<file path="config.mk">
export PLATFORM = asap7
export DESIGN_NAME = tl_ul_a_rr_arbiter
export DESIGN_NICKNAME = d
export VERILOG_FILES = /design/src/rtl/tl_ul_a_rr_arbiter.sv
export SDC_FILE = /design/constraint.sdc
export NUM_CORES = 1
export LEC_CHECK = 0
export BUFFER_PORTS_ARGS = -buffer_cell BUFx2_ASAP7_75t_R
export CORE_AREA = 1.5 1.5 10.8 11
export CORNER = BC
export DETAILED_ROUTE_END_ITERATION = 6
export DIE_AREA = 0 0 12.3 12.5
export PLACE_DENSITY = 0.78
export SETUP_SLACK_MARGIN = 30.0
export SLEW_MARGIN = 10
export SYNTH_ARGS = -nofsm -noshare
export SYNTH_HDL_FRONTEND = slang
export SYNTH_SLANG_ARGS = --single-unit
</file>
<file path="constraint.sdc">
# times in ps, capacitances in fF
create_clock -name clock -period 196 [get_ports clock]
set_input_delay 39.2 -clock clock [delete_from_list [all_inputs] [get_ports clock]]
set_output_delay 39.2 -clock clock [all_outputs]
set_load 0.5 [all_outputs]
</file>
<file path="src/rtl/tl_ul_a_rr_arbiter.sv">
// Round-robin TileLink-UL A-channel arbiter with burst lock, source prefixing and D routing.
// Optional outstanding-request cap enabled by defining TL_UL_ARB_INFLIGHT_LIMIT_EN.
module tl_ul_a_rr_arbiter #(
  parameter int N_REQ    = 2,
  parameter int ADDR_W   = 15,
  parameter int DATA_W   = 32,
  parameter int SIZE_W   = 3,
  parameter int SRC_W    = 1,
  parameter int MAX_INFL = 4
) (
  input  logic                                   clock,
  input  logic                                   reset,
  input  logic [N_REQ-1:0]                       in_a_valid,
  output logic [N_REQ-1:0]                       in_a_ready,
  input  logic [3*N_REQ-1:0]                     in_a_opcode,
  input  logic [SIZE_W*N_REQ-1:0]                in_a_size,
  input  logic [SRC_W*N_REQ-1:0]                 in_a_source,
  input  logic [ADDR_W*N_REQ-1:0]                in_a_address,
  input  logic [(DATA_W/8)*N_REQ-1:0]            in_a_mask,
  input  logic [DATA_W*N_REQ-1:0]                in_a_data,
  output logic                                   out_a_valid,
  input  logic                                   out_a_ready,
  output logic [2:0]                             out_a_opcode,
  output logic [SIZE_W-1:0]                      out_a_size,
  output logic [SRC_W+$clog2(N_REQ)-1:0]         out_a_source,
  output logic [ADDR_W-1:0]                      out_a_address,
  output logic [DATA_W/8-1:0]                    out_a_mask,
  output logic [DATA_W-1:0]                      out_a_data,
  input  logic                                   out_d_valid,
  output logic                                   out_d_ready,
  input  logic [2:0]                             out_d_opcode,
  input  logic [SIZE_W-1:0]                      out_d_size,
  input  logic [SRC_W+$clog2(N_REQ)-1:0]         out_d_source,
  input  logic [DATA_W-1:0]                      out_d_data,
  output logic [N_REQ-1:0]                       in_d_valid,
  input  logic [N_REQ-1:0]                       in_d_ready,
  output logic [2:0]                             in_d_opcode,
  output logic [SIZE_W-1:0]                      in_d_size,
  output logic [SRC_W-1:0]                       in_d_source,
  output logic [DATA_W-1:0]                      in_d_data
);

  localparam int IDX_W   = $clog2(N_REQ);
  localparam int OSRC_W  = SRC_W + IDX_W;
  localparam int BEAT_LG = $clog2(DATA_W/8);
  localparam int CNT_W   = 2**SIZE_W;

  typedef enum logic {S_IDLE, S_BURST} state_e;

  // Beat count of a message: only multi-beat payload carriers span several beats.
  function automatic logic [CNT_W-1:0] beats_of(input logic has_data,
                                                input logic [SIZE_W-1:0] size);
    if (has_data && int'(size) > BEAT_LG) return CNT_W'(1) << (int'(size) - BEAT_LG);
    return CNT_W'(1);
  endfunction

  state_e           state_q, state_d;
  logic [IDX_W-1:0] lock_idx_q, lock_idx_d;
  logic [CNT_W-1:0] beat_cnt_q, beat_cnt_d;
  logic [IDX_W-1:0] ptr_q, ptr_d;

  logic [IDX_W-1:0] rr_idx, winner, dst;
  logic             found, locked, grant_ok, fire;
  logic [CNT_W-1:0] a_beats;

  always_comb begin
    rr_idx = ptr_q;
    found  = 1'b0;
    for (int k = 0; k < N_REQ; k++) begin
      if (!found && in_a_valid[IDX_W'(ptr_q + IDX_W'(k))]) begin
        rr_idx = IDX_W'(ptr_q + IDX_W'(k));
        found  = 1'b1;
      end
    end
  end

  assign locked = (state_q == S_BURST);
  assign winner = locked ? lock_idx_q : rr_idx;

`ifdef TL_UL_ARB_INFLIGHT_LIMIT_EN
  localparam int INFL_W = $clog2(MAX_INFL+1);
  logic [INFL_W-1:0] infl_q, infl_d;
  logic [CNT_W-1:0]  d_cnt_q, d_cnt_d, d_beats;
  logic              d_fire, d_last;

  // A burst already locked must finish even when the cap is reached.
  assign grant_ok = locked || (infl_q != INFL_W'(MAX_INFL));
`else
  assign grant_ok = 1'b1;
`endif

  assign out_a_valid   = !reset && grant_ok &&
                         (locked ? in_a_valid[lock_idx_q] : (|in_a_valid));
  assign fire          = out_a_valid && out_a_ready;
  assign in_a_ready    = fire ? (N_REQ'(1) << winner) : '0;
  assign out_a_opcode  = in_a_opcode[int'(winner)*3 +: 3];
  assign out_a_size    = in_a_size[int'(winner)*SIZE_W +: SIZE_W];
  assign out_a_source  = {winner, in_a_source[int'(winner)*SRC_W +: SRC_W]};
  assign out_a_address = in_a_address[int'(winner)*ADDR_W +: ADDR_W];
  assign out_a_mask    = in_a_mask[int'(winner)*(DATA_W/8) +: (DATA_W/8)];
  assign out_a_data    = in_a_data[int'(winner)*DATA_W +: DATA_W];
  assign a_beats       = beats_of(!out_a_opcode[2], out_a_size);

  // NOTE: every signal gets a default before any branch so no latch is inferred.
  always_comb begin
    state_d    = state_q;
    lock_idx_d = lock_idx_q;
    beat_cnt_d = beat_cnt_q;
    ptr_d      = ptr_q;
    if (fire) begin
      unique case (state_q)
        S_IDLE: begin
          if (a_beats != CNT_W'(1)) begin
            state_d    = S_BURST;
            lock_idx_d = winner;
            beat_cnt_d = a_beats - CNT_W'(1);
          end else begin
            ptr_d = winner + IDX_W'(1);
          end
        end
        S_BURST: begin
          beat_cnt_d = beat_cnt_q - CNT_W'(1);
          if (beat_cnt_q == CNT_W'(1)) begin
            state_d = S_IDLE;
            ptr_d   = lock_idx_q + IDX_W'(1);
          end
        end
        default: state_d = S_IDLE;
      endcase
    end
  end

  // D responses are steered by the index bits prefixed onto the source.
  assign dst         = out_d_source[OSRC_W-1 -: IDX_W];
  assign in_d_valid  = (!reset && out_d_valid) ? (N_REQ'(1) << dst) : '0;
  assign out_d_ready = !reset && in_d_ready[dst];
  assign in_d_opcode = out_d_opcode;
  assign in_d_size   = out_d_size;
  assign in_d_source = out_d_source[SRC_W-1:0];
  assign in_d_data   = out_d_data;

`ifdef TL_UL_ARB_INFLIGHT_LIMIT_EN
  assign d_fire  = out_d_valid && out_d_ready;
  assign d_beats = beats_of(out_d_opcode == 3'd1, out_d_size);
  assign d_last  = d_fire && ((d_cnt_q == '0) ? (d_beats == CNT_W'(1))
                                              : (d_cnt_q == CNT_W'(1)));

  always_comb begin
    d_cnt_d = d_cnt_q;
    if (d_fire) d_cnt_d = (d_cnt_q == '0) ? d_beats - CNT_W'(1) : d_cnt_q - CNT_W'(1);
    infl_d = infl_q + INFL_W'(fire && !locked) - INFL_W'(d_last);
  end
`endif

  // NOTE: non-blocking updates so every flop samples pre-edge values.
  always_ff @(posedge clock) begin
    if (reset) begin
      state_q    <= S_IDLE;
      lock_idx_q <= '0;
      beat_cnt_q <= '0;
      ptr_q      <= '0;
`ifdef TL_UL_ARB_INFLIGHT_LIMIT_EN
      infl_q     <= '0;
      d_cnt_q    <= '0;
`endif
    end else begin
      state_q    <= state_d;
      lock_idx_q <= lock_idx_d;
      beat_cnt_q <= beat_cnt_d;
      ptr_q      <= ptr_d;
`ifdef TL_UL_ARB_INFLIGHT_LIMIT_EN
      infl_q     <= infl_d;
      d_cnt_q    <= d_cnt_d;
`endif
    end
  end

endmodule

</file>
==> flow_metrics.py, run 1 <==
metrics = {
    "setup_path": {
        "cp_slowest_cell": "DFFHQNx1",
        "path_cells": "INVx3, NAND2x1, OAI21x1, BUFx3, BUFx12f, AND2x4, BUFx2",
        "start_kind": "flip-flop",
        "arrival_ps": 201,
        "slowest_delay_ps": 45,
        "path_class": "reg2out",
        "crit_required_ps": 157,
        "cp_num_buf_inv": 4,
        "critical_path.top_delay_family": "buffers and inverters",
        "cp-end-kind": "output port",
        "path_max_fanout": 35,
    },
    "route": {
        "wl_per_cell_um": 2.126,
        "drc": 0,
        "route.m4.wl_um": 165,
        "wl_m2_um": 342,
        "vias_per_cell": 6.214,
        "dr_wl_m3_um": 421,
        "wl_um": 1065,
        "drt_pass1_iterations": 4,
        "drt_iter0_drc": 63,
        "postRouteAntennaNets": 0,
        "vias": 3113,
    },
    "power": {
        "power_density_nw_per_um2": 15590,
        "ir_drop_mv": 3.928,
        "power_uw": 637.5,
        "p_leak_uw": 0.02722,
    },
    "floorplanning": {
        "row_count": 34,
        "die-area_um2": 153.8,
        "die_y_um": 12.50,
        "die_x_um": 12.30,
        "initial_core_util": 0.3030,
        "core-area_um2": 85.26,
        "io_pins": 268,
    },
    "cells_and_area": {
        "final_cells": 501,
        "nets": 598,
        "final_cell_mix": "BUFx2 (187), AND2x2 (62), AO21x1 (62), BUFx3 (23), DFFHQNx1 (11)",
        "drive_gt1_frac": 0.7159,
        "num-fill-cells": 471,
        "layout_commonest_cell": "BUFx2",
        "area_delta_synth_final_pct": 58.29,
        "diodes": 0,
    },
    "cts": {
        "cts_buffer_depth": 2,
        "cts_buffers": 3,
        "path_clk_slew_ps": 16,
        "root_buffer": "BUFx2",
        "clock_latency_ps": 30,
        "clock-sinks": 11,
        "holdBufCountCts": 0,
        "cts_tree": "built",
        "ctsHtreeMaxLevel": 1,
    },
    "global_routing": {
        "grt_overflow": 0,
        "grt_max_degree": 36,
        "grt_pass1_wl_um": 1536,
        "track_usage": 0.07690,
        "first_global_vias": 3019,
    },
    "min_path": {
        "hold_class": "in2reg",
    },
    "yosys": {
        "yosysUniqueCellTypes": 25,
        "syn_inst": 271,
        "synth_area_um2": 25.84,
        "ys_ff_latch": 11,
        "ys_seq_area_frac": 0.1242,
        "async_reset_ff_frac": 0,
        "synth_warnings": 1,
        "syn_avg_cell_area_um2": 0.09534,
        "synth_ff_type": "DFFHQNx1",
        "syn_nets": 435,
    },
    "placement": {
        "dp_hpwl_um": 902,
        "post-place-ws_ps": -21.08,
        "port_buffers": 189,
        "placed_cells": 490,
        "gp_congestion": 0.5319,
    },
    "sta": {
        "final-setup-viol-count": 64,
        "fin_ws_ps": -43.95,
        "fin_crit_ps": 239.9,
        "period_share": 1.224,
        "rsz0062_at_grt": "true",
        "maxSlewViolCount": 0,
        "fmax_mhz": 4168,
        "setup-tns-final_ps": -2425,
        "hold_viol": 0,
        "finalHoldWorstSlack_ps": 26.32,
        "worst_slew_pin_slew_ps": 44.13,
        "clock_skew_ps": 1.361,
        "max-slew-margin-rel": 0.8621,
    },
    "status": {
        "violations": "setup timing",
        "status": "finished with violations",
    },
    "flow_run": {
        "maxCapViolCount": 0,
    },
}
==> timing repair <==
item,4_1_cts,5_1_grt
setup buffers,1,2
cloned,3,1
resized for setup,12,12
pin swaps,1,2
setup endpoints to repair,73,73
==> power breakdown <==
part	internal [uW]	leakage (uW)	total [uW]	switching (uW)
Sequential	95.6	0.00180	104	8.25
Combinational	295	0.0253	477	182
Clock	27.1	0.000174	56.7	29.6
==> cell families (layout without fill, tap and decap cells) <==
logic type                 after synthesis  after routing  synth area share
AOI/OAI and AO/OA                       93             93            0.3465
xor gates and xnor gates                 2              2           0.01242
adders and majority gates                1              1          0.005079
buffers and inverters                   68            230            0.1840
DFF                                     11             11            0.1242
and+or+nand+nor                         96             96            0.3279
==> synth_stat cells, drive strengths merged, types with 4 or more instances <==
library cell  instances  area share
OA211                 8       0.036
AND2                 67        0.23
OAI21                 6       0.027
NAND2                 5       0.017
AOI21                 4       0.018
DFFHQN               11        0.12
INV                  13       0.025
BUF                  55        0.16
AO21                 64        0.22
NOR2                  5       0.017
OR3                   5       0.017
OA21                  8       0.032
AND3                 10       0.034
==> per-stage QoR <==
stage,utilization,instance area [um2]
after detailed placement,0.4598,39.21
after floorplan,-,26.04
final,0.4797,40.90
after global routing,0.4797,40.90
after CTS,0.4720,40.24
after global placement,0.4598,39.21
==> final timing paths <==
kind	start	to	slack, ps	cells past startpoint
hold reg to reg	beat_cnt_q[5]$_SDFFE_PP0P_	beat_cnt_q[5]$_SDFFE_PP0P_	51	2
setup reg to reg	ptr_q$_SDFFE_PP0P_	beat_cnt_q[2]$_SDFFE_PP0P_	-8	9
setup / recovery	locked$_SDFFE_PP0P_	in_a_ready[0]	-44	7
hold / removal	out_a_ready	locked$_SDFFE_PP0P_	26	2
==> final cells by class <==
class,count,area (um2),share of cell area
Multi-Input combinational cell,192,18.18,0.4446
Timing Repair Buffer,213,16.58,0.4053
Sequential cell,11,3.208,0.07843
Tap cell,68,1.983,0.04848
Inverter,13,0.6561,0.01604
Clock buffer,4,0.2916,0.007130
==> routing by layer <==
metal	vias up	share of wire	GRT usage
M1	1200	-	-
M6	0	0.0038	0.004493
M2	1449	0.32	0.1567
M3	293	0.40	0.1424
M5	16	0.12	0.03869
M7	-	0	0
M4	155	0.15	0.03700
==> registers in the layout, indices dropped and copies added, names as in the netlist <==
| name | cells |
|---|---|
| beat_cnt_q | 8 |
| lock_idx_q | 1 |
| locked | 1 |
| ptr_q | 1 |
Power figures use the tool's default switching activity.
==> run 2: changes to the inputs <==
--- a/config.mk
+++ b/config.mk
@@ -10,7 +10,7 @@
 export CORNER = BC
 export DETAILED_ROUTE_END_ITERATION = 6
 export DIE_AREA = 0 0 12.3 12.5
-export PLACE_DENSITY = 0.78
+export PLACE_DENSITY = 0.75
 export SETUP_SLACK_MARGIN = 30.0
 export SLEW_MARGIN = 10
 export SYNTH_ARGS = -nofsm -noshare
==> flow_metrics.py, run 2 (synthesis gave the netlist of run 1 again) <==
metrics = {
    "cts": {
        "cts_buffer_depth": 2,
        "holdBufCountCts": 0,
        "root_buffer": "BUFx2",
        "cts_tree": "built",
        "ctsHtreeMaxLevel": 1,
        "clock-sinks": 11,
        "cts_buffers": 3,
        "path_clk_slew_ps": 17,
        "clock_latency_ps": 31,
    },
    "global_routing": {
        "grt_pass1_wl_um": 1494,
        "first_global_vias": 3017,
        "track_usage": 0.07498,
        "grt_max_degree": 30,
        "grt_overflow": 0,
    },
    "route": {
        "drt_pass1_iterations": 3,
        "vias": 3113,
        "wl_um": 1018,
        "vias_per_cell": 6.140,
        "postRouteAntennaNets": 0,
        "drt_iter0_drc": 49,
        "wl_per_cell_um": 2.008,
        "drc": 0,
    },
    "sta": {
        "max-slew-margin-rel": 0.8734,
        "rsz0062_at_grt": "true",
        "period_share": 1.207,
        "fin_ws_ps": -40.54,
        "final-setup-viol-count": 71,
        "worst_slew_pin_slew_ps": 40.51,
        "fin_crit_ps": 236.5,
        "fmax_mhz": 4228,
        "maxSlewViolCount": 0,
        "finalHoldWorstSlack_ps": 25.35,
        "clock_skew_ps": 2.149,
        "hold_viol": 0,
    },
    "cells_and_area": {
        "register_area_um2": 3.208,
        "largest_reg_flops": 8,
        "drive_gt1_frac": 0.7244,
        "diodes": 0,
        "nets": 604,
        "final_cell_mix": "BUFx2 (184), AO21x1 (62), AND2x2 (60), BUFx3 (29), DFFHQNx1 (11)",
        "area_delta_synth_final_pct": 61.23,
        "multiInputGateArea_um2": 18.37,
        "regMostFlops": "beat_cnt_q",
        "num-fill-cells": 483,
        "layout_commonest_cell": "BUFx2",
    },
    "floorplanning": {
        "die-area_um2": 153.8,
        "die_x_um": 12.30,
        "die_y_um": 12.50,
        "initial_core_util": 0.3030,
        "io_pins": 268,
        "row_count": 34,
        "core-area_um2": 85.26,
    },
    "setup_path": {
        "reg2regPathDepth": 10,
        "path_class": "reg2out",
        "cp-end-kind": "output port",
        "start_kind": "flip-flop",
        "arrival_ps": 197,
        "path_max_fanout": 12,
        "crit_required_ps": 157,
    },
    "power": {
        "ir_drop_mv": 3.027,
        "p_leak_uw": 0.02815,
        "power_uw": 671.6,
        "power_density_nw_per_um2": 16120,
    },
    "placement": {
        "gp_congestion": 0.5641,
        "port_buffers": 189,
        "dp_hpwl_um": 882.1,
    },
    "min_path": {
        "hold_class": "in2reg",
        "whs_path_depth": 2,
    },
    "status": {
        "violations": "setup timing",
        "status": "finished with violations",
    },
    "flow_run": {
        "maxCapViolCount": 0,
    },
}
## run 2: changes by cell type in the layout (fill, tap and decap cells not counted), moves of 2 or more
cell     previous run  this run
AND2x4              5         7
BUFx2             187       184
BUFx12f             2         0
AND2x2             62        60
BUFx3              23        29
BUFx6f              4         7
## run 2: layout make-up
type,count,area share
clock buffers,4,0.01085
inverters,13,0.01575
multi-input cells,192,0.4410
flip-flops and latches,11,0.07700
well taps,68,0.04760
repair buffers,219,0.4078
## run 2: what timing repair did
| item | in CTS | in global routing |
|---|---|---|
| hold endpoints to repair | 0 | 0 |
| resized for setup | 28 | 5 |
| gates cloned | 3 | 0 |
| pin swaps | 5 | 0 |
| endpoints found under the setup margin | 73 | 73 |
| setup buffers | 2 | 1 |
## run 2: critical path, cell delays in order, from the launching register on
cell and delay (ps):
DFFHQNx1 41, INVx1 7, MAJx2 20, OAI21x1 16
INVx3 16, BUFx6f 19, AND2x2 16, AO21x1 15
BUFx2 14
## run 2: path summary, 6_finish.rpt
kind	from	endpoint	slack (ps)
max reg2reg	locked$_SDFFE_PP0P_	beat_cnt_q[6]$_SDFFE_PP0P_	-6
min reg2reg	beat_cnt_q[5]$_SDFFE_PP0P_	beat_cnt_q[5]$_SDFFE_PP0P_	52
min	out_a_ready	locked$_SDFFE_PP0P_	25
max	ptr_q$_SDFFE_PP0P_	out_a_data[13]	-41
## run 2: routing by layer
layer  track usage  wire (um)  vias up
M7               0          0        -
M6        0.004902          3        0
M5         0.05531        164       16
M4         0.02944        133      165
M3          0.1281        365      273
M2          0.1557        352     1447
M1               -          -     1212
## run 2: through the flow
stage | utilization | TNS (ps) | cells | cell area, um2 | setup WS, ps
2_1_floorplan | - | -24.82 | 271 | 26.04 | -2.482
3_3_place_gp | 0.4663 | -1237 | 497 | 39.76 | -20.79
3_5_place_dp | 0.4663 | -1367 | 497 | 39.76 | -23.21
4_1_cts | 0.4858 | -2414 | 506 | 41.42 | -41.44
5_1_grt | 0.4885 | -2962 | 507 | 41.66 | -50.22
6_report | 0.4885 | -2333 | 507 | 41.66 | -40.54
## run 2: report_power, final
group	internal [uW]	leakage, uW	switching (uW)	total (uW)
sequential	95.4	0.00180	7.26	103
combinational	299	0.0260	182	481
clock	54.8	0.000359	32.7	87.5
total	449	0.0281	222	672
==> run 3: changes to the inputs <==
--- a/config.mk
+++ b/config.mk
@@ -6,10 +6,10 @@
 export NUM_CORES = 1
 export LEC_CHECK = 0
 export BUFFER_PORTS_ARGS = -buffer_cell BUFx2_ASAP7_75t_R
-export CORE_AREA = 1.5 1.5 10.8 11
+export CORE_AREA = 1 1 10.3 10.5
 export CORNER = BC
 export DETAILED_ROUTE_END_ITERATION = 6
-export DIE_AREA = 0 0 12.3 12.5
+export DIE_AREA = 0 0 11.3 11.5
 export PLACE_DENSITY = 0.75
 export SETUP_SLACK_MARGIN = 30.0
 export SLEW_MARGIN = 10
==> flow_metrics.py, run 3 (synthesis gave the netlist of run 1 again) <==
metrics = {
    "setup_path": {
        "arrival_ps": 199,
        "reg2regPathDepth": 11,
        "path_common_cell": "BUFx3",
        "slowest_delay_ps": 40,
        "cp_num_buf_inv": 5,
        "start_kind": "flip-flop",
        "crit_required_ps": 157,
        "path_class": "reg2out",
        "reg2reg_slack_ps": -23,
        "critical_path.top_delay_family": "buffers and inverters",
        "cp-end-kind": "output port",
        "cp_slowest_cell": "DFFHQNx1",
        "path_cells": "INVx1, MAJx2, OAI21x1, BUFx3, BUFx6f, BUFx12f, AO21x1, BUFx3",
        "path_max_fanout": 24,
        "rr_endpoint": "lock_idx_q$_SDFFE_PP0P_",
        "r2r_start": "ptr_q$_SDFFE_PP0P_",
    },
    "power": {
        "pwr-share-seq": 0.159,
        "ir_drop_mv": 3.269,
        "p_leak_uw": 0.02817,
        "power_uw": 654.5,
        "power_density_nw_per_um2": 15710,
        "p_clk_frac": 0.089,
        "p_sw_uw": 222.2,
        "netSwitchingFraction": 0.3396,
        "p_int_uw": 432.2,
        "comb_power_share": 0.752,
    },
    "route": {
        "wl_per_cell_um": 1.922,
        "vias_per_cell": 6.078,
        "vias": 3051,
        "drc": 0,
        "wl_um": 965,
        "drt_iter0_drc": 59,
        "postRouteAntennaNets": 0,
        "drt_pass1_iterations": 4,
    },
    "cts": {
        "holdBufCountCts": 0,
        "cts_buffer_depth": 2,
        "clock_latency_ps": 30,
        "cts_tree": "built",
        "root_buffer": "BUFx2",
        "path_clk_slew_ps": 16,
        "ctsHtreeMaxLevel": 1,
        "cts_buffers": 3,
        "clock-sinks": 11,
    },
    "global_routing": {
        "first_global_vias": 2934,
        "grt_overflow": 0,
        "grt_pass1_wl_um": 1402,
        "grt_max_degree": 37,
        "track_usage": 0.08212,
    },
    "cells_and_area": {
        "largest_reg_flops": 8,
        "regMostFlops": "beat_cnt_q",
        "nets": 599,
        "final_cell_mix": "BUFx2 (173), AND2x2 (63), AO21x1 (62), BUFx3 (37), DFFHQNx1 (11)",
        "diodes": 0,
        "layout_commonest_cell": "BUFx2",
        "fin_util": 0.4914,
        "drive_gt1_frac": 0.7235,
        "area_delta_synth_final_pct": 61.23,
    },
    "sta": {
        "period_share": 1.216,
        "clock_skew_ps": 1.963,
        "fmax_mhz": 4195,
        "fin_ws_ps": -42.36,
        "max-slew-margin-rel": 0.8438,
        "fin_crit_ps": 238.4,
        "finalHoldWorstSlack_ps": 25.74,
        "rsz0062_at_grt": "true",
        "hold_viol": 0,
        "maxSlewViolCount": 0,
        "worst_slew_pin_slew_ps": 49.98,
        "final-setup-viol-count": 72,
    },
    "floorplanning": {
        "io_pins": 268,
        "initial_core_util": 0.3048,
        "die_x_um": 11.30,
        "die-area_um2": 130.0,
        "core-area_um2": 84.77,
        "row_count": 34,
        "die_y_um": 11.50,
    },
    "status": {
        "violations": "setup timing",
        "status": "finished with violations",
    },
    "flow_run": {
        "maxCapViolCount": 0,
    },
    "placement": {
        "gp_congestion": 0.5564,
        "post-place-ws_ps": -22.80,
        "dp_hpwl_um": 806.4,
        "port_buffers": 189,
    },
    "min_path": {
        "min_to": "locked$_SDFFE_PP0P_",
        "whs_path_depth": 2,
        "min_from": "out_a_ready",
        "hold_class": "in2reg",
    },
}
run 3: worst max path at each step:
| stage | slack [ps] | from | end | cells past startpoint |
|---|---|---|---|---|
| 6_report | -42 | ptr_q$_SDFFE_PP0P_ | out_a_data[6] | 8 |
| 5_1_grt | -47 | ptr_q$_SDFFE_PP0P_ | out_a_data[13] | 8 |
| 4_1_cts | -39 | ptr_q$_SDFFE_PP0P_ | out_a_address[13] | 8 |
| 3_5_place_dp | -23 | in_a_valid[0] | out_a_opcode[2] | 8 |
| 3_3_place_gp | -23 | in_a_valid[0] | out_a_data[6] | 8 |
| 2_1_floorplan | -2 | ptr_q$_SDFFE_PP0P_ | out_a_data[16] | 8 |
run 3: stage by stage:
step                cell area (um2)  cells  setup TNS (ps)
CTS                           40.52    499           -2162
finish                        41.66    502           -2441
global route                  41.66    502           -2874
floorplan                     26.04    271          -24.82
global placement              39.23    491           -1288
detailed placement            39.23    491           -1350
run 3: power by group through the flow:
stage / Combinational [uW] / Clock (uW) / Sequential, uW
after floorplan: 285 / 0 / 106
after global placement: 439 / 0 / 107
after detailed placement: 442 / 0 / 107
after CTS: 466 / 58.0 / 104
after global routing: 513 / 60.5 / 104
final: 492 / 58.3 / 104
run 3: repair_timing:
action                                  CTS  global route
cloned                                    1             1
resized for setup                        14            28
setup buffers                             3             2
endpoints found under the setup margin   73            73
pin swaps                                 1             9
run 3: layer usage:
metal | track usage | wire length [um] | share of wire | vias up
M1 | - | - | - | 1202
M2 | 0.1613 | 297 | 0.31 | 1428
M3 | 0.1486 | 383 | 0.40 | 248
M4 | 0.04073 | 161 | 0.17 | 147
M5 | 0.05223 | 117 | 0.12 | 26
M6 | 0.007530 | 4 | 0.0041 | 0
M7 | 0 | 0 | 0 | -
run 3: cell type report:
cell class | instances | area, um2
multi-input cells | 192 | 18.36
flip-flops and latches | 11 | 3.208
fillers | 461 | 43.11
well taps | 68 | 1.983
inverters | 13 | 0.6561
clock buffers | 4 | 0.2916
repair buffers | 214 | 17.16
